<file path="src/rtl/distance_alarm.sv">
// Ultrasonic distance alarm: clamp and average samples, classify into zones, drive LEDs and buzzer.
// Optional 4-sample averaging filter is enabled by defining DISTANCE_ALARM_AVG_FILTER_EN.
module distance_alarm #(
  parameter int CLK_HZ     = 100_000_000,
  parameter int NEAR_CM    = 10,
  parameter int MID_CM     = 30,
  parameter int FAR_CM     = 100,
  parameter int HYST_CM    = 2,
  parameter int TIMEOUT_MS = 200
) (
  input  logic        clk,
  input  logic        reset_n,
  input  logic        dist_valid,
  input  logic [15:0] dist_in,
  output logic [15:0] avg_dist,
  output logic        avg_valid,
  output logic [1:0]  zone,
  output logic [7:0]  led_bar,
  output logic        buzzer,
  output logic        timeout
);

  localparam logic [1:0] ZONE_SAFE = 2'd0;
  localparam logic [1:0] ZONE_FAR  = 2'd1;
  localparam logic [1:0] ZONE_MID  = 2'd2;
  localparam logic [1:0] ZONE_NEAR = 2'd3;

  localparam longint unsigned TO_CYC   = 64'(TIMEOUT_MS) * 64'(CLK_HZ) / 64'd1000;
  localparam int              TOW      = $clog2(TO_CYC + 64'd1);
  localparam logic [TOW-1:0]  TO_TERM  = TOW'(TO_CYC);
  localparam longint unsigned FAR_HALF = 64'd250 * 64'(CLK_HZ) / 64'd1000;
  localparam longint unsigned MID_HALF = 64'd100 * 64'(CLK_HZ) / 64'd1000;
  localparam int              BW       = $clog2(FAR_HALF + 64'd1);
  localparam logic [BW-1:0]   FAR_LAST = BW'(FAR_HALF - 64'd1);
  localparam logic [BW-1:0]   MID_LAST = BW'(MID_HALF - 64'd1);

  logic [15:0]    clamped;
  logic [TOW-1:0] gap_q, gap_d;
  logic           timeout_q, timeout_d;
  logic           expire;
  logic [15:0]    avg_dist_q, avg_dist_d;
  logic           avg_valid_q, avg_valid_d;
  logic [1:0]     zone_q, zone_d, target;
  logic [16:0]    exit_thr;
  logic [BW-1:0]  beep_cnt_q, beep_cnt_d, beep_last;
  logic           beep_on_q, beep_on_d;

  assign clamped = (dist_in > 16'd400) ? 16'd400 : dist_in;

  // A sample arriving on the expiry cycle wins, so expiry requires no strobe.
  always_comb begin
    expire    = !dist_valid && (gap_q == TO_TERM - TOW'(1));
    gap_d     = gap_q;
    timeout_d = timeout_q;
    if (dist_valid) begin
      gap_d     = '0;
      timeout_d = 1'b0;
    end else begin
      if (gap_q != TO_TERM) gap_d = gap_q + TOW'(1);
      if (expire) timeout_d = 1'b1;
    end
  end

`ifdef DISTANCE_ALARM_AVG_FILTER_EN
  logic [3:0][15:0] fifo_q, fifo_d;
  logic [17:0]      sum_q, sum_d;
  logic [2:0]       fill_q, fill_d;

  // FIFO starts zeroed, so subtracting the oldest entry is correct while filling.
  always_comb begin
    fifo_d      = fifo_q;
    sum_d       = sum_q;
    fill_d      = fill_q;
    avg_valid_d = 1'b0;
    avg_dist_d  = avg_dist_q;
    if (expire) begin
      fifo_d = '0;
      sum_d  = '0;
      fill_d = '0;
    end else if (dist_valid) begin
      fifo_d = {fifo_q[2:0], clamped};
      sum_d  = sum_q + 18'(clamped) - 18'(fifo_q[3]);
      fill_d = (fill_q == 3'd4) ? 3'd4 : fill_q + 3'd1;
      if (fill_d == 3'd4) begin
        avg_valid_d = 1'b1;
        avg_dist_d  = 16'(sum_d >> 2);
      end
    end
  end

  always_ff @(posedge clk or negedge reset_n) begin
    if (!reset_n) begin
      fifo_q <= '0;
      sum_q  <= '0;
      fill_q <= '0;
    end else begin
      fifo_q <= fifo_d;
      sum_q  <= sum_d;
      fill_q <= fill_d;
    end
  end
`else
  always_comb begin
    avg_valid_d = dist_valid;
    avg_dist_d  = dist_valid ? clamped : avg_dist_q;
  end
`endif

  always_comb begin
    if (avg_dist_q < 16'(NEAR_CM))     target = ZONE_NEAR;
    else if (avg_dist_q < 16'(MID_CM)) target = ZONE_MID;
    else if (avg_dist_q < 16'(FAR_CM)) target = ZONE_FAR;
    else                               target = ZONE_SAFE;
  end

  always_comb begin
    case (zone_q)
      ZONE_NEAR: exit_thr = 17'(NEAR_CM + HYST_CM);
      ZONE_MID:  exit_thr = 17'(MID_CM + HYST_CM);
      ZONE_FAR:  exit_thr = 17'(FAR_CM + HYST_CM);
      default:   exit_thr = '1;
    endcase
  end

  // Moving nearer is immediate; moving farther must clear the current zone's hysteresis band.
  always_comb begin
    zone_d = zone_q;
    if (expire) begin
      zone_d = ZONE_SAFE;
    end else if (avg_valid_q) begin
      if (target > zone_q) begin
        zone_d = target;
      end else if ((target < zone_q) && ({1'b0, avg_dist_q} >= exit_thr)) begin
        zone_d = target;
      end
    end
  end

  assign beep_last = (zone_q == ZONE_MID) ? MID_LAST : FAR_LAST;

  always_comb begin
    beep_cnt_d = beep_cnt_q;
    beep_on_d  = beep_on_q;
    if (zone_d != zone_q) begin
      beep_cnt_d = '0;
      beep_on_d  = 1'b1;
    end else if (beep_cnt_q >= beep_last) begin
      beep_cnt_d = '0;
      beep_on_d  = !beep_on_q;
    end else begin
      beep_cnt_d = beep_cnt_q + BW'(1);
    end
  end

  always_ff @(posedge clk or negedge reset_n) begin
    if (!reset_n) begin
      gap_q       <= '0;
      timeout_q   <= 1'b0;
      avg_dist_q  <= '0;
      avg_valid_q <= 1'b0;
      zone_q      <= ZONE_SAFE;
      beep_cnt_q  <= '0;
      beep_on_q   <= 1'b1;
    end else begin
      gap_q       <= gap_d;
      timeout_q   <= timeout_d;
      avg_dist_q  <= avg_dist_d;
      avg_valid_q <= avg_valid_d;
      zone_q      <= zone_d;
      beep_cnt_q  <= beep_cnt_d;
      beep_on_q   <= beep_on_d;
    end
  end

  always_comb begin
    if (timeout_q) begin
      led_bar = 8'h00;
      buzzer  = 1'b0;
    end else begin
      case (zone_q)
        ZONE_FAR:  begin led_bar = 8'b0000_1111; buzzer = beep_on_q; end
        ZONE_MID:  begin led_bar = 8'b0011_1111; buzzer = beep_on_q; end
        ZONE_NEAR: begin led_bar = 8'b1111_1111; buzzer = 1'b1;      end
        default:   begin led_bar = 8'b0000_0001; buzzer = 1'b0;      end
      endcase
    end
  end

  assign avg_dist  = avg_dist_q;
  assign avg_valid = avg_valid_q;
  assign zone      = zone_q;
  assign timeout   = timeout_q;

endmodule

</file>
<file path="config.mk">
export PLATFORM = asap7
export DESIGN_NAME = distance_alarm
export DESIGN_NICKNAME = d
export VERILOG_FILES = /design/src/rtl/distance_alarm.sv
export SDC_FILE = /design/constraint.sdc
export NUM_CORES = 1
export LEC_CHECK = 0
export BUFFER_PORTS_ARGS = -buffer_cell BUFx2_ASAP7_75t_R
export CORE_MARGIN = 1
export CORE_UTILIZATION = 45
export CORNER = BC
export CTS_BUF_LIST = BUFx2_ASAP7_75t_R
export DETAILED_ROUTE_END_ITERATION = 12
export PLACE_DENSITY_LB_ADDON = 0.05
export RECOVER_POWER = 25
export SETUP_SLACK_MARGIN = 30.0
export SLEW_MARGIN = 20
export SYNTH_ARGS = -nofsm -noshare
export SYNTH_HDL_FRONTEND = slang
export SYNTH_SLANG_ARGS = --single-unit
</file>
<file path="constraint.sdc">
# times in ps, capacitances in fF
create_clock -name clk -period 481 [get_ports clk]
set_input_delay 72.15 -clock clk [delete_from_list [all_inputs] [get_ports clk]]
set_output_delay 72.15 -clock clk [all_outputs]
set_load 0.5 [all_outputs]
</file>
<file path="asap7_excerpts/config.mk">
# From asap7/config.mk (excerpt)
# The design's config.mk overrides what is set with ?=.
export DONT_USE_CELLS          = *x1p*_ASAP7* *xp*_ASAP7*
export DONT_USE_CELLS          += SDF* ICG*
export IO_PLACER_H             ?= M4
export IO_PLACER_V             ?= M5
export MIN_ROUTING_LAYER       ?= M2
export MIN_CLK_ROUTING_LAYER   ?= M4
export MAX_ROUTING_LAYER       ?= M7
</file>
<file path="asap7_excerpts/tech.lef">
# From asap7/lef/asap7_tech_1x_201209.lef (excerpt)
LAYER M1
  TYPE ROUTING ;
  DIRECTION VERTICAL ;
  PITCH 0.036 ;
  WIDTH 0.018 ;
END M1
LAYER M2
  TYPE ROUTING ;
  DIRECTION HORIZONTAL ;
  WIDTH 0.018 ;
  PITCH 0.045 0.036 ;
END M2
LAYER M3
  TYPE ROUTING ;
  DIRECTION VERTICAL ;
  PITCH 0.036 ;
  WIDTH 0.018 ;
END M3
LAYER M4
  TYPE ROUTING ;
  DIRECTION HORIZONTAL ;
  PITCH 0.048 ;
  WIDTH 0.024 ;
END M4
LAYER M5
  TYPE ROUTING ;
  DIRECTION VERTICAL ;
  PITCH 0.048 ;
  WIDTH 0.024 ;
END M5
LAYER M6
  TYPE ROUTING ;
  DIRECTION HORIZONTAL ;
  PITCH 0.064 ;
  WIDTH 0.032 ;
END M6
LAYER M7
  TYPE ROUTING ;
  DIRECTION VERTICAL ;
  PITCH 0.064 ;
  WIDTH 0.032 ;
  TYPE ROUTING ;
  DIRECTION VERTICAL ;
END M7
# From asap7/lef/asap7sc7p5t_28_R_1x_220121a.lef (excerpt)
SITE asap7sc7p5t
  CLASS CORE ;
  SIZE 0.054 BY 0.270 ;
END asap7sc7p5t
</file>
<file path="asap7_excerpts/setRC.tcl">
# From asap7/setRC.tcl (excerpt)
# Resistance in kohm and capacitance in fF, per um of wire. Final timing uses extracted values instead.
set_layer_rc -layer M2 -resistance 4.62311E-02 -capacitance 1.84542E-01
set_layer_rc -layer M3 -resistance 3.63251E-02 -capacitance 1.53955E-01
set_layer_rc -layer M4 -resistance 2.03083E-02 -capacitance 1.89434E-01
set_layer_rc -layer M5 -resistance 1.93005E-02 -capacitance 1.71593E-01
set_layer_rc -layer M6 -resistance 1.18619E-02 -capacitance 1.76146E-01
set_layer_rc -layer M7 -resistance 1.25311E-02 -capacitance 1.47030E-01
set_wire_rc -signal -resistance 3.23151E-02 -capacitance 1.73323E-01
set_wire_rc -clock -resistance 5.13971E-02 -capacitance 1.44549E-01
</file>
<file path="asap7_excerpts/cells.lib">
/* An excerpt, not the whole library; the values are those that the flow read. It holds, for a
   selection of cell families, the type with the most instances after synthesis of run 1. It also
   covers part of the worst setup path after synthesis of run 1. Some of that path's arcs have their
   delay table, with only the index points near the path's slews and loads. The other tables are
   samples, cut to their first index points. All files have the units and conditions of the first.
   Everything else is left out. */
/* asap7/lib/NLDM/asap7sc7p5t_INVBUF_RVT_FF_nldm_220122.lib.gz */
library (asap7sc7p5t_INVBUF_RVT_FF_nldm_211120) {
  delay_model : table_lookup;
  capacitive_load_unit (1,ff);
  leakage_power_unit : "1pW";
  time_unit : "1ps";
  voltage_unit : "1V";
  input_threshold_pct_fall : 50;
  input_threshold_pct_rise : 50;
  nom_temperature : 0;
  nom_voltage : 0.77;
  output_threshold_pct_fall : 50;
  output_threshold_pct_rise : 50;
  slew_lower_threshold_pct_fall : 10;
  slew_lower_threshold_pct_rise : 10;
  slew_upper_threshold_pct_fall : 90;
  slew_upper_threshold_pct_rise : 90;
  operating_conditions (PVT_0P77V_0C) {
    process : 1;
    temperature : 0;
    voltage : 0.77;
  }
  lu_table_template (delay_template_7x7_x1) {
    variable_1 : input_net_transition;
    variable_2 : total_output_net_capacitance;
  }
  cell (BUFx3_ASAP7_75t_R) {
    area : 0.08748;
    pin (Y) {
      direction : output;
      function : "A";
      timing () {
        related_pin : "A";
        timing_sense : positive_unate;
        timing_type : combinational;
        cell_fall (delay_template_7x7_x1) {
          index_1 ("10, 20");
          index_2 ("2.88, 5.76, 11.52, 23.04");
          values ( \
            "15.4008, 18.1104, 22.91, 31.9999", \
            "18.4813, 21.196, 26.0084, 35.091" \
          );
        }
      }
    }
    pin (A) {
      direction : input;
      capacitance : 0.693513;
    }
  }
  cell (INVx1_ASAP7_75t_R) {
    area : 0.04374;
    leakage_power () {
      value : 32.6162;
    }
    pin (Y) {
      direction : output;
      function : "!A";
    }
    pin (A) {
      direction : input;
      capacitance : 0.683716;
    }
  }
}
/* asap7/lib/NLDM/asap7sc7p5t_SIMPLE_RVT_FF_nldm_211120.lib.gz */
library (asap7sc7p5t_SIMPLE_RVT_FF_nldm_250407) {
  lu_table_template (delay_template_7x7) {
    variable_1 : input_net_transition;
    variable_2 : total_output_net_capacitance;
  }
  power_lut_template (power_template_7x7) {
    variable_1 : input_transition_time;
    variable_2 : total_output_net_capacitance;
  }
  cell (AND2x4_ASAP7_75t_R) {
    area : 0.1458;
    pin (Y) {
      direction : output;
      function : "(A * B)";
      timing () {
        related_pin : "A";
        timing_sense : positive_unate;
        timing_type : combinational;
        cell_rise (delay_template_7x7) {
          index_1 ("5, 10, 20");
          index_2 ("2.88, 5.76");
          values ( \
            "14.1591, 16.6576", \
            "15.1338, 17.6328", \
            "16.8354, 19.3491" \
          );
        }
      }
    }
    pin (A) {
      direction : input;
      capacitance : 1.12829;
    }
    pin (B) {
      direction : input;
      capacitance : 1.0873;
    }
  }
  cell (AND3x1_ASAP7_75t_R) {
    area : 0.08748;
    cell_leakage_power : 64.4823;
    leakage_power () {
      value : 64.4823;
    }
    pin (Y) {
      direction : output;
      function : "(A * B * C)";
      internal_power () {
        related_pin : "C";
        rise_power (power_template_7x7) {
          index_1 ("5, 10");
          index_2 ("0.72, 1.44");
          values ( \
            "0.362125, 0.371959", \
            "0.351447, 0.361175" \
          );
        }
      }
    }
    pin (A) {
      direction : input;
      capacitance : 0.653322;
    }
    pin (B) {
      direction : input;
      capacitance : 0.612447;
    }
    pin (C) {
      direction : input;
      capacitance : 0.645417;
    }
  }
  cell (OR3x1_ASAP7_75t_R) {
    area : 0.08748;
    cell_leakage_power : 72.8067;
    leakage_power () {
      value : 72.8067;
    }
    pin (Y) {
      direction : output;
      function : "(A) + (B) + (C)";
    }
    pin (A) {
      direction : input;
      capacitance : 0.653695;
    }
    pin (B) {
      direction : input;
      capacitance : 0.613187;
    }
    pin (C) {
      direction : input;
      capacitance : 0.646268;
    }
  }
  cell (XOR2x2_ASAP7_75t_R) {
    area : 0.16038;
    pin (Y) {
      direction : output;
      function : "(A * !B) + (!A * B)";
      timing () {
        related_pin : "B";
        timing_sense : non_unate;
        timing_type : combinational;
        cell_rise (delay_template_7x7) {
          index_1 ("5, 10, 20, 40");
          index_2 ("1.44, 2.88");
          values ( \
            "23.7563, 26.3745", \
            "25.3921, 28.0178", \
            "28.3523, 30.9757", \
            "32.7811, 35.3928" \
          );
        }
      }
    }
    pin (A) {
      direction : input;
      capacitance : 0.995826;
    }
    pin (B) {
      direction : input;
      capacitance : 1.08174;
    }
  }
}
/* asap7/lib/NLDM/asap7sc7p5t_SEQ_RVT_FF_nldm_220123.lib */
library (asap7sc7p5t_SEQ_RVT_FF_nldm_220123) {
  lu_table_template (delay_template_7x7) {
    variable_1 : input_net_transition;
    variable_2 : total_output_net_capacitance;
  }
  power_lut_template (passive_power_template_7x1) {
    variable_1 : input_transition_time;
  }
  cell (DFFASRHQNx1_ASAP7_75t_R) {
    area : 0.37908;
    leakage_power () {
      value : 190.671;
    }
    pin (QN) {
      direction : output;
      function : "IQN";
      timing () {
        related_pin : "CLK";
        timing_sense : non_unate;
        timing_type : rising_edge;
        cell_fall (delay_template_7x7) {
          index_1 ("5, 10");
          index_2 ("2.88, 5.76, 11.52");
          values ( \
            "46.7566, 56.3899, 71.9257", \
            "48.2945, 57.9249, 73.4601" \
          );
        }
      }
    }
    pin (CLK) {
      direction : input;
      capacitance : 0.503152;
      internal_power () {
        when : "(!D * !RESETN * !SETN * !QN)";
        rise_power (passive_power_template_7x1) {
          index_1 ("5, 10, 20");
          values ( \
            "0.3345, 0.32966, 0.324972" \
          );
        }
      }
    }
    pin (D) {
      direction : input;
      capacitance : 0.623429;
    }
    pin (RESETN) {
      direction : input;
      capacitance : 0.802909;
    }
    pin (SETN) {
      direction : input;
      capacitance : 1.16446;
    }
    ff (IQN,IQNN) {
      clear : "!SETN";
      clocked_on : "CLK";
      next_state : "!D";
      preset : "!RESETN";
    }
  }
}
</file>
Word-level counts from Yosys, hierarchy flattened. Cells that the tools add are included.

Order comparisons: 8. Muxes and demuxes: 22. Add/sub/neg operators: 2. Equality and inequality tests: 6. Reductions and logical operators: 8.

Operators with widths (number): $mux 25 (5); $pmux 17 s3 (1); $add 25x1->25 const B (2); $eq 25x25->1 const B (1); $ge 25x25->1 (1); $ne 25x25->1 const B (1); $pmux 8 s3 (1); $ge 16x17->1 (1); $gt 16x9->1 const B (1); $lt 16x4->1 const B (1); $lt 16x5->1 const B (1); $lt 16x7->1 const B (1); $mux 16 (1); $mux 2 (6); $mux 8 (1); $mux 1 (6); $reduce_bool 2->1 (3); $eq 2x2->1 const B (2); $eq 2x1->1 const B (1); $gt 2x2->1 (1); $logic_and 1x1->1 (2); $logic_not 1->1 (2); $lt 2x2->1 (1); $ne 2x2->1 (1); 2 further kinds (2).

Bits in registers: 71. Input bits: 19.

Longest topological paths before layout. Gate-level depths: netlist of run 1.

Depth in word-level cells: 12. Depth in mapped cells: 9.

Least setup slack after synthesis of run 1. OpenSTA, ideal clock, no wires.

Path type: flip-flop to flip-flop. Start: register beep_cnt_q[1]. End: register beep_cnt_q[23]. Period minus slack after synthesis: 305.8 ps. Arrival: 291.3 ps. Stages on the path, launching flop included: 9. Path slack: 175.2 ps. Data required time: 466.4 ps. Cells stage by stage: DFFASRHQNx1 -> OR5x1 -> OR5x1 -> OR4x1 -> BUFx3 -> OR4x1 -> OR3x1 -> XOR2x2 -> AND2x4.

Cells in the longest elaborated chain, start to end: 3. Elaborated cells on any way between the ends: 4. Those cells by class: add/sub: 1; order compare: 1; mux: 2.

RTL lines: start, declared (line 45) `logic [BW-1:0] beep_cnt_q, beep_cnt_d, beep_last;`; start signal, assigned (line 170) `beep_cnt_q <= beep_cnt_d;`; $add 25x1->25 / $ge 25x25->1 (equally long branches) (line 151, 147); $mux 25 (*) (line 147) `end else if (beep_cnt_q >= beep_last) begin`; $mux 25 (*) (line 144) `if (zone_d != zone_q) begin`; net beep_cnt_d[23] (line 45).

The timed path passes the listed nets; every way through them passes the cells marked *. A chain may end at the register's enable or synchronous reset.

Final worst setup path of run 1. Same ends and word-level chain as after synthesis.

Use of the excerpt's cells after synthesis of run 1.
Cells by type: DFFASRHQNx1 (number 64, total area 24.261 um^2); AND3x1 (number 33, total area 2.887 um^2); INVx1 (number 29, total area 1.268 um^2); OR3x1 (number 22, total area 1.925 um^2); XOR2x2 (number 13, total area 2.085 um^2); AND2x4 (number 1, total area 0.146 um^2); BUFx3 (number 1, total area 0.087 um^2); types not in the excerpt (28) (number 187, total area 18.969 um^2); all cells (number 350, total area 51.628 um^2).

Slew, load and delay along the worst setup path after synthesis of run 1. OpenSTA, ideal clock, no wires.

Path type: flip-flop to flip-flop. Launch clock arrival: 0.0 ps.

Arcs: DFFASRHQNx1 (arc CLK -> QN, edge in and out rise -> fall, input slew 0.0 ps, fanout 4, load capacitance 3.36 fF, cell delay 46.8 ps, output arrival 46.8 ps); OR5x1 (arc E -> Y, edge in and out fall -> fall, input slew 29.1 ps, fanout 5, load capacitance 3.51 fF, cell delay 45.1 ps, output arrival 91.9 ps); OR5x1 (arc E -> Y, edge in and out fall -> fall, input slew 25.8 ps, fanout 6, load capacitance 4.64 fF, cell delay 48.0 ps, output arrival 139.9 ps); OR4x1 (arc C -> Y, edge in and out fall -> fall, input slew 31.1 ps, fanout 1, load capacitance 0.69 fF, cell delay 29.2 ps, output arrival 169.1 ps); BUFx3 (arc A -> Y, edge in and out fall -> fall, input slew 10.3 ps, fanout 8, load capacitance 6.45 fF, cell delay 18.8 ps, output arrival 187.9 ps); OR4x1 (arc C -> Y, edge in and out fall -> fall, input slew 13.9 ps, fanout 3, load capacitance 2.80 fF, cell delay 33.9 ps, output arrival 221.8 ps); OR3x1 (arc C -> Y, edge in and out fall -> fall, input slew 20.6 ps, fanout 3, load capacitance 2.81 fF, cell delay 29.0 ps, output arrival 250.8 ps); XOR2x2 (arc B -> Y, edge in and out fall -> rise, input slew 19.2 ps, fanout 1, load capacitance 1.13 fF, cell delay 27.5 ps, output arrival 278.4 ps); AND2x4 (arc A -> Y, edge in and out rise -> rise, input slew 8.4 ps, fanout 1, load capacitance 0.62 fF, cell delay 12.9 ps, output arrival 291.3 ps).

Arrival: 291.3 ps. Data required time: 466.4 ps. Path slack: 175.2 ps.

==> results by group, run 1 <==
CTS
  • Post-CTS setup buffers: 0
  • CTS tree: done
  • Clk root buf: BUFx2
  • Worst skew pair latency: 44 ps
  • TritonCTS buffer count: 9
  • Clock Pin Slew Worst Setup and Hold Paths: 22 ps
  • Clock sinks: 64
  • CTS max path bufs: 2
  • Hold-fix buffers, CTS: 0
  • Post-CTS sizing: 0
  • Number of H-tree levels: 3

Logic synthesis
  • Synth top area share: 47.0%
  • Post-synth cell types: 35
  • Most frequent cell after synthesis: DFFASRHQNx1
  • Seq/Total Area, Yosys: 47.0%
  • Cell Area, Synth: 51.6 um2
  • Synth warn: 1
  • Post-Synthesis Mean Instance Area: 0.148 um2
  • Ys async rst share: 100%
  • Synth Register Bits: 64
  • Dominant cell type by area after synthesis: DFFASRHQNx1
  • Top cells by count, synth: DFFASRHQNx1, AND3x1, INVx1, AND2x2, OR3x1
  • Cells after Synth: 350
  • Most area-consuming cells after synthesis: DFFASRHQNx1, AND3x1, OAI21x1
  • Top_reg_cell synth: DFFASRHQNx1

Placed design
  • I/O Buffers: 40
  • Placed cell area: 58.2 um2
  • DP Wirelength: 616 um
  • Final Wtd Congestion: 0.496
  • Placed Cells: 515
  • Worst slack after detailed placement: 161 ps

Finish
  • N_diodes: 0
  • Non-filler cells in the finished layout: 531
  • Fill count: 623
  • Nets: 467
  • Area delta synth->final: 15.0%
  • Share of cells above drive strength 1: 28.9%
  • Cell area after layout: 59.4 um2

STA
  • Fin. Hold Viols: 0
  • Final setup fails: 0
  • Final cycle utilization of the critical path: 67.7%
  • Slew HR: 29.6%
  • Post-route minimum period: 326 ps
  • Max Freq: 3070 MHz
  • Worst-Margin Slew: 225 ps
  • RSZ-0062 raised after global routing: no
  • Final setup margin: 155 ps
  • WHS: 37.8 ps
  • Total Neg Setup Slack: 0 ps
  • Fin. max-slew vios: 0
  • Max Clock Skew: 4.11 ps

Setup path
  • Startpoint Class: register
  • Critical Path Source: beep_cnt_q[1]$_DFF_PN0_
  • Reg2reg setup slack: 155 ps
  • CP Cell Sequence: OR5x1 > OR5x1 > OR4x1 > OR4x1 > OR3x1 > XOR2x2 > AND2x4
  • Worst R2R End: beep_cnt_q[23]$_DFF_PN0_
  • Critical path's slowest cell: DFFASRHQNx1
  • CP Capture Point: beep_cnt_q[23]$_DFF_PN0_
  • Crit path DAT: 357 ps
  • Crit Path Class: reg -> reg
  • Worst stage delay on the critical path: 54 ps
  • Worst-path maximum fanout: 8
  • Reg2reg path depth: 7
  • Worst EP required: 513 ps
  • R2R Path Start: beep_cnt_q[1]$_DFF_PN0_
  • Worst Setup End Kind: register

Routing
  • Wire length on M4: 64 um
  • M3 routed WL: 421 um
  • 1st-iter DRT viols: 128
  • Final ANT Viol Nets: 0
  • WL M2: 360 um
  • Via density: 6.49
  • # DRC: 0
  • Final wirelength: 867 um
  • Via count: 3,445
  • DR WL/cell: 1.63 um
  • DRT Pass-1 Iters: 3

GRT
  • GRT Total Usage: 6.80%
  • Gr ovfl total: 0
  • Pin count of the biggest net entering global routing: 65
  • First-pass GRT wire length: 1.47 mm
  • Vias in the first global route: 3,268

Min path
  • Hold Crit Class: in -> reg

Outcome
  • Outcome: completed

Floorplanning
  • Core area: 112 um2
  • Die Y: 12.7 um
  • DIE AREA: 162 um2
  • Row count: 39
  • Die W: 12.7 um
  • Initial Util: 46.1%
  • Io pins: 48

Power
  • Worst vdd ir: 3.70 mV
  • Leak Pwr: 0.0274 uW
  • Pwr/cell area: 6480 nW/um2

Flow run
  • Max cap viols: 0
-- cells in the final DEF, fill, tap and decap left out, types with 6 or more instances in the layout --
| cell | count |
|---|---|
| OR4x1 | 16 |
| AND3x1 | 33 |
| OR5x1 | 6 |
| OR3x1 | 22 |
| AND2x2 | 22 |
| DFFASRHQNx1 | 64 |
| TIEHIx1 | 64 |
| AO21x1 | 15 |
| AO22x1 | 7 |
| BUFx2 | 52 |
| OA21x2 | 8 |
| INVx1 | 29 |
| XOR2x2 | 13 |
| OR2x2 | 16 |
| OAI21x1 | 18 |
| TIELOx1 | 7 |
| NOR2x1 | 6 |
| NAND2x1 | 19 |
-- kinds of logic after synthesis --
| family | count (synthesis) | share of synthesized area [%] |
|---|---|---|
| buf+inv | 51 | 5.59 |
| compound gates | 65 | 14.6 |
| flops | 64 | 47.0 |
| fa+ha+maj | 1 | 0.254 |
| xor+xnor | 18 | 5.59 |
| simple gates | 149 | 26.8 |
| other cells | 2 | 0.169 |
-- worst min path at each step --
stage / cells past startpoint / startpoint / to / slack (ps)
after global routing: 2 / dist_in[6] / avg_dist[6]$_DFFE_PN0P_ / 34
after detailed placement: 2 / beep_cnt_q[4]$_DFF_PN0_ / beep_cnt_q[4]$_DFF_PN0_ / 48
final: 1 / dist_valid / avg_valid$_DFF_PN0_ / 38
after global placement: 2 / avg_dist[0]$_DFFE_PN0P_ / avg_dist[0]$_DFFE_PN0P_ / 47
after floorplan: 1 / timeout$_DFFE_PN0P_ / timeout$_DFFE_PN0P_ / 45
after CTS: 2 / dist_in[6] / avg_dist[6]$_DFFE_PN0P_ / 36
-- per-layer routing --
metal / up-vias / global-route usage, % / share of wire, %
M6: 0 / 0 / 0
M7: - / 0 / 0
M3: 136 / 13.2 / 49
M2: 1942 / 15.8 / 42
M5: 0 / 1.99 / 2.4
M1: 1343 / - / -
M4: 24 / 2.56 / 7.4
-- layout make-up --
type / instances / area (um2) / area share, %
clock buffers: 12 / 0.875 / 1.47
well taps: 78 / 2.27 / 3.83
repair buffers: 40 / 2.92 / 4.91
flip-flops and latches: 64 / 24.3 / 40.9
clock inverters: 4 / 0.262 / 0.442
inverters: 29 / 1.27 / 2.14
multi-input cells: 233 / 24.4 / 41.1
tie cells: 71 / 3.11 / 5.23
-- flip-flops by register name, indices dropped and copies added, names as in the netlist --
signal / cells
beep_cnt_q: 25
zone: 2
timeout: 1
avg_valid: 1
gap_q: 25
beep_on_q: 1
avg_dist: 9
-- through the flow --
stage,power (uW),utilization [%]
final,385,53.0
after global routing,403,53.0
after CTS,390,53.0
after detailed placement,285,52.0
after global placement,284,52.0
after floorplan,261,-
-- power breakdown --
part | switching, uW | leakage [uW] | total, uW | internal (uW)
sequential | 22.4 | 0.00660 | 159 | 136
clock | 69.7 | 0.000685 | 106 | 36.1
combinational | 59.2 | 0.0201 | 120 | 60.8
-- worst max-delay path, delay by kind of cell, from the launching register on --
family | cells | cell delay [ps]
AND/OR/NAND/NOR | 6 | 228
flip-flops | 1 | 54
XOR/XNOR | 1 | 28
Note: power is estimated with default switching activity, not from simulation.
==> inputs of run 2 (changes only) <==
==> constraint.sdc (replaced) <==
# times in ps, capacitances in fF
create_clock -name clk -period 292 [get_ports clk]
set_input_delay 43.8 -clock clk [delete_from_list [all_inputs] [get_ports clk]]
set_output_delay 43.8 -clock clk [all_outputs]
set_load 0.5 [all_outputs]
==> run 2 against run 1 <==
Against the previous run:
- register-to-register slack worse by 130 ps
- worst hold slack worse by 31 ps
- largest power group is now combinational cells
- critical path type unchanged
- routed wire length up 7.7%
- maximum frequency up 22%
==> results by group, run 2 (synthesis gave the netlist of run 1 again) <==
STA
  • Fin. max-slew vios: 0 (unchanged)
  • Worst-Margin Slew: 112 ps (-113 ps)
  • RSZ-0062 raised after global routing: yes
  • Total Neg Setup Slack: 0 ps (unchanged)
  • Final cycle utilization of the critical path: 91.3% (+24 points)
  • Max Clock Skew: 4.98 ps (+0.872 ps)
  • Final setup margin: 25.4 ps (-130 ps)
  • Fin. Hold Viols: 0 (unchanged)
  • Final setup fails: 0 (unchanged)
  • Max Freq: 3750 MHz (+22%)
  • Slew HR: 65.1% (+35 points)
  • Post-route minimum period: 267 ps (-59.0 ps)

Routing
  • Via count: 3,661 (+6.3%)
  • DRT Pass-1 Iters: 2 (-1)
  • # DRC: 0 (unchanged)
  • Via density: 6.54 (+0.77%)
  • Final ANT Viol Nets: 0 (unchanged)
  • 1st-iter DRT viols: 74 (-42%)
  • Final wirelength: 934 um (+7.7%)
  • DR WL/cell: 1.67 um (+2.1%)

Floorplanning
  • Die Y: 12.7 um (unchanged)
  • Io pins: 48 (unchanged)
  • Row count: 39 (unchanged)
  • Die W: 12.7 um (unchanged)
  • DIE AREA: 162 um2 (unchanged)
  • Core area: 112 um2 (unchanged)
  • Initial Util: 46.1% (unchanged)

GRT
  • First-pass GRT wire length: 1.58 mm (+7.5%)
  • Gr ovfl total: 0 (unchanged)
  • Vias in the first global route: 3,473 (+6.3%)
  • Pin count of the biggest net entering global routing: 34 (-48%)
  • GRT Total Usage: 7.38% (+0.57 points)

Setup path
  • CP top delay family: simple AND/OR/NAND/NOR gates
  • CP Cell Sequence: OR5x1 > OR5x1 > OR4x1 > OR4x1 > OR3x1 > XOR2x2 > AND2x4
  • Worst stage delay on the critical path: 46 ps (-9 ps)
  • Worst EP required: 328 ps (-185 ps)
  • Startpoint Class: register
  • Worst-path maximum fanout: 4 (-4)
  • Buf/Inv on CP: 0 (unchanged)
  • Crit path DAT: 302 ps (-55 ps)
  • Worst Setup End Kind: register
  • Critical path's slowest cell: DFFASRHQNx1
  • Crit Path Class: reg -> reg

Outcome
  • Outcome: completed

Min path
  • Hold Crit Class: in -> reg

CTS
  • Hold-fix buffers, CTS: 0 (unchanged)
  • Worst skew pair latency: 47 ps (+3 ps)
  • Number of H-tree levels: 3 (unchanged)
  • CTS max path bufs: 2 (unchanged)
  • Clock sinks: 64 (unchanged)
  • CTS tree: done
  • Clock Pin Slew Worst Setup and Hold Paths: 24 ps (+2 ps)
  • Clk root buf: BUFx2
  • TritonCTS buffer count: 9 (unchanged)

Finish
  • Most frequent cells in the layout: DFFASRHQNx1, TIEHIx1, BUFx2, AND3x1, INVx1
  • Non-filler cells in the finished layout: 560 (+5.5%)
  • N_diodes: 0 (unchanged)
  • Share of cells above drive strength 1: 34.0% (+5.1 points)
  • Nets: 496 (+6.2%)
  • Area delta synth->final: 20.5%

Power
  • Worst vdd ir: 5.75 mV (+55%)
  • Pwr/cell area: 11,000 nW/um2 (+70%)
  • Leak Pwr: 0.0313 uW (+14%)

Placed design
  • DP Wirelength: 661 um (+7.2%)
  • Final Wtd Congestion: 0.500 (+0.71%)
  • Worst slack after detailed placement: 18.4 ps (-143 ps)
  • Placed Cells: 527 (+2.3%)
  • I/O Buffers: 40 (unchanged)

Flow run
  • Max cap viols: 0 (unchanged)
run 2: changes by cell type in the layout (fill, tap and decap cells not counted):
cell    previous run  this run
INVx4              0         1
INVx2              2         4
OR3x2              0         3
BUFx2             52        50
OR3x1             22        19
AND3x1            33        32
BUFx3              0        26
AND3x4             0         2
BUFx6f             0         1
run 2: power by group:
group	switching [uW]	internal (uW)
Combinational	129	137
Sequential	17.7	225
Clock	125	51.1
run 2: path summary, 6_finish.rpt:
path / startpoint / end / slack, ps / cells past startpoint
hold / removal: dist_valid / avg_valid$_DFF_PN0_ / 7 / 1
setup reg to reg: beep_cnt_q[4]$_DFF_PN0_ / beep_cnt_q[23]$_DFF_PN0_ / 25 / 7
max in group asynchronous: reset_n / avg_dist[8]$_DFFE_PN0P_ / 190 / 2
setup / recovery: beep_cnt_q[4]$_DFF_PN0_ / beep_cnt_q[23]$_DFF_PN0_ / 25 / 7
min in group asynchronous: reset_n / beep_cnt_q[4]$_DFF_PN0_ / 9 / 1
hold reg to reg: timeout$_DFFE_PN0P_ / timeout$_DFFE_PN0P_ / 49 / 1
run 2: final cells by class:
| type | instances | area [um2] |
|---|---|---|
| clock buffers | 9 | 0.656 |
| clock inverters | 7 | 0.467 |
| fillers | 611 | 49.8 |
| inverters | 29 | 1.27 |
| multi-input cells | 234 | 24.8 |
| flip-flops and latches | 64 | 24.3 |
| well taps | 78 | 2.27 |
| tie cells | 71 | 3.11 |
| repair buffers | 68 | 5.41 |
run 2: timing repair:
item                                    in CTS  in global routing
gates cloned                                 0                  1
setup buffers                                6                 10
endpoints found under the setup margin      26                 26
pin swaps                                    1                  3
gates resized for setup                      1                  3
run 2: through the flow:
step           area [um2]  hold WS, ps  utilization, %  power, uW
2_1_floorplan        54.7         18.0               -        432
3_3_place_gp         59.4         47.7            53.0        486
3_5_place_dp         59.4         48.5            53.0        487
5_1_grt              62.2         4.02            55.5        715
4_1_cts              61.1         6.01            54.5        668
6_report             62.2         7.11            55.5        684
run 2: routing by layer:
metal	routed length [um]	vias to the layer above	GRT usage (%)
M5	27	0	2.47
M7	0	-	0
M3	461	155	14.7
M2	369	2071	16.5
M1	-	1403	-
M6	0	0	0
M4	76	32	2.71
==> inputs of run 3 (changes only) <==
--- a/config.mk
+++ b/config.mk
@@ -6,10 +6,12 @@
 export NUM_CORES = 1
 export LEC_CHECK = 0
 export BUFFER_PORTS_ARGS = -buffer_cell BUFx2_ASAP7_75t_R
+export CORE_ASPECT_RATIO = 1.25
 export CORE_MARGIN = 1
 export CORE_UTILIZATION = 45
 export CORNER = BC
 export CTS_BUF_LIST = BUFx2_ASAP7_75t_R
+export CTS_CLUSTER_SIZE = 25
 export DETAILED_ROUTE_END_ITERATION = 12
 export PLACE_DENSITY_LB_ADDON = 0.05
 export RECOVER_POWER = 25
==> run 3 against run 2 <==
Against the previous run:
- final area increased by 0.19%
- worst hold slack improved by 0.19 ps
- flip-flop and latch count unchanged
- critical path type unchanged
- critical endpoint unchanged
==> results by group, run 3 (synthesis gave the netlist of run 1 again) <==
Power
  • Pwr/cell area: 10,900 nW/um2 (-1.3%)
  • Leak Pwr: 0.0312 uW (-0.44%)
  • Worst vdd ir: 2.86 mV (-50%)

Setup path
  • Critical path's slowest cell: DFFASRHQNx1
  • CP top delay family: simple AND/OR/NAND/NOR gates
  • Reg2reg setup slack: 30 ps (+4 ps)
  • CP Cell Sequence: OR5x1 > OR5x1 > OR4x1 > OR4x1 > OR3x1 > XOR2x2 > AND2x4
  • Crit Path Class: reg -> reg
  • Buf/Inv on CP: 0 (unchanged)
  • R2R Path Start: beep_cnt_q[0]$_DFF_PN0_
  • Worst Setup End Kind: register
  • Worst stage delay on the critical path: 46 ps (about the same)
  • Reg2reg path depth: 7 (unchanged)
  • Crit path DAT: 297 ps (-5 ps)
  • Startpoint Class: register
  • Worst-path maximum fanout: 3 (-1)
  • Worst EP required: 326 ps (about the same)
  • Worst R2R End: beep_cnt_q[23]$_DFF_PN0_

Floorplanning
  • Io pins: 48 (unchanged)
  • Row count: 44 (+13%)
  • DIE AREA: 162 um2 (+0.16%)
  • Die Y: 14.0 um (+9.9%)
  • Core area: 113 um2 (+0.79%)
  • Initial Util: 45.7% (-0.36 points)
  • Die W: 11.6 um (-8.9%)

GRT
  • GRT Total Usage: 7.40% (+0.028 points)
  • Gr ovfl total: 0 (unchanged)
  • First-pass GRT wire length: 1.57 mm (-0.32%)
  • Pin count of the biggest net entering global routing: 37 (+8.8%)
  • Vias in the first global route: 3,462 (-0.32%)

Placed design
  • Final Wtd Congestion: 0.534 (+6.9%)
  • DP Wirelength: 677 um (+2.5%)
  • I/O Buffers: 40 (unchanged)

CTS
  • Clk root buf: BUFx2
  • Clock sinks: 64 (unchanged)
  • Worst skew pair latency: 46 ps (about the same)
  • Clock Pin Slew Worst Setup and Hold Paths: 26 ps (+2 ps)
  • Number of H-tree levels: 3 (unchanged)
  • CTS tree: done
  • TritonCTS buffer count: 9 (unchanged)
  • Hold-fix buffers, CTS: 0 (unchanged)
  • CTS max path bufs: 2 (unchanged)

Finish
  • Area delta synth->final: 20.7%
  • Most frequent cells in the layout: DFFASRHQNx1, TIEHIx1, BUFx2, AND3x1, INVx1
  • Share of cells above drive strength 1: 33.8% (-0.21 points)
  • N_diodes: 0 (unchanged)
  • Final core occ: 55.2% (-0.33 points)
  • Nets: 496 (unchanged)

STA
  • Fin. max-slew vios: 0 (unchanged)
  • RSZ-0062 raised after global routing: yes
  • Final cycle utilization of the critical path: 89.8% (-1.5 points)
  • Total Neg Setup Slack: 0 ps (unchanged)
  • Max Freq: 3810 MHz (+1.6%)
  • Final setup fails: 0 (unchanged)
  • Max Clock Skew: 4.20 ps (-0.774 ps)
  • Worst-Margin Slew: 118 ps (+5.96 ps)
  • Post-route minimum period: 262 ps (-4.27 ps)
  • Fin. Hold Viols: 0 (unchanged)
  • Slew HR: 63.2% (-1.9 points)

Routing
  • Via density: 6.42 (-1.9%)
  • # DRC: 0 (unchanged)
  • Final ANT Viol Nets: 0 (unchanged)
  • DR WL/cell: 1.70 um (+1.8%)
  • DRT Pass-1 Iters: 3 (+1)
  • 1st-iter DRT viols: 84 (+14%)
  • Via count: 3,657 (-0.11%)
  • Final wirelength: 968 um (+3.6%)

Outcome
  • Outcome: completed

Flow run
  • Max cap viols: 0 (unchanged)

Min path
  • Hold Crit Class: in -> async
-- run 3: how the worst max path moves through the flow --
| stage | from | to | cells past startpoint |
|---|---|---|---|
| floorplan | beep_cnt_q[0]$_DFF_PN0_ | beep_cnt_q[23]$_DFF_PN0_ | 8 |
| global placement | gap_q[4]$_DFFE_PN0P_ | gap_q[24]$_DFFE_PN0P_ | 7 |
| detailed placement | gap_q[4]$_DFFE_PN0P_ | gap_q[24]$_DFFE_PN0P_ | 7 |
| CTS | gap_q[4]$_DFFE_PN0P_ | gap_q[24]$_DFFE_PN0P_ | 7 |
| global route | beep_cnt_q[0]$_DFF_PN0_ | beep_cnt_q[23]$_DFF_PN0_ | 7 |
| finish | beep_cnt_q[0]$_DFF_PN0_ | beep_cnt_q[23]$_DFF_PN0_ | 7 |
-- run 3: power breakdown --
group / switching (uW) / leakage [uW] / internal (uW)
Sequential: 14.3 / 0.00660 / 225
Clock: 127 / 0.000701 / 52.0
Combinational: 133 / 0.0239 / 125
Total: 275 / 0.0312 / 402
-- run 3: cell type report --
cell class              count  area (um2)
fillers                   637        50.6
multi-input cells         234        24.6
flip-flops and latches     64        24.3
repair buffers             68        5.34
tie cells                  71        3.11
well taps                  88        2.57
inverters                  29        1.27
clock buffers               9       0.656
clock inverters             7       0.481
-- run 3: stage by stage --
| step | hold WS [ps] | area (um2) | setup WS, ps | std cells | power, uW |
|---|---|---|---|---|---|
| final | 7.30 | 62.3 | 29.6 | 570 | 676 |
| after global routing | 3.32 | 62.3 | 22.8 | 570 | 706 |
| after CTS | 4.90 | 61.6 | 24.5 | 561 | 677 |
| after detailed placement | 47.7 | 59.9 | 14.7 | 540 | 490 |
| after global placement | 47.9 | 59.9 | 18.4 | 540 | 490 |
| after floorplan | 18.0 | 54.7 | -3.22 | 419 | 432 |
-- run 3: metal layers --
metal  track usage [%]  vias up  wire [um]
M1                   -     1403          -
M2                15.7     2075        376
M3                15.2      144        509
M6                   0        0          0
M7                   0        -          0
M4                2.32       35         49
M5                2.88        0         34
-- run 3: timing repair --
action | CTS | global route
pin swaps | 3 | 3
endpoints found under the setup margin | 28 | 26
gates resized for setup | 1 | 1
setup buffers | 5 | 8
cloned | 0 | 1
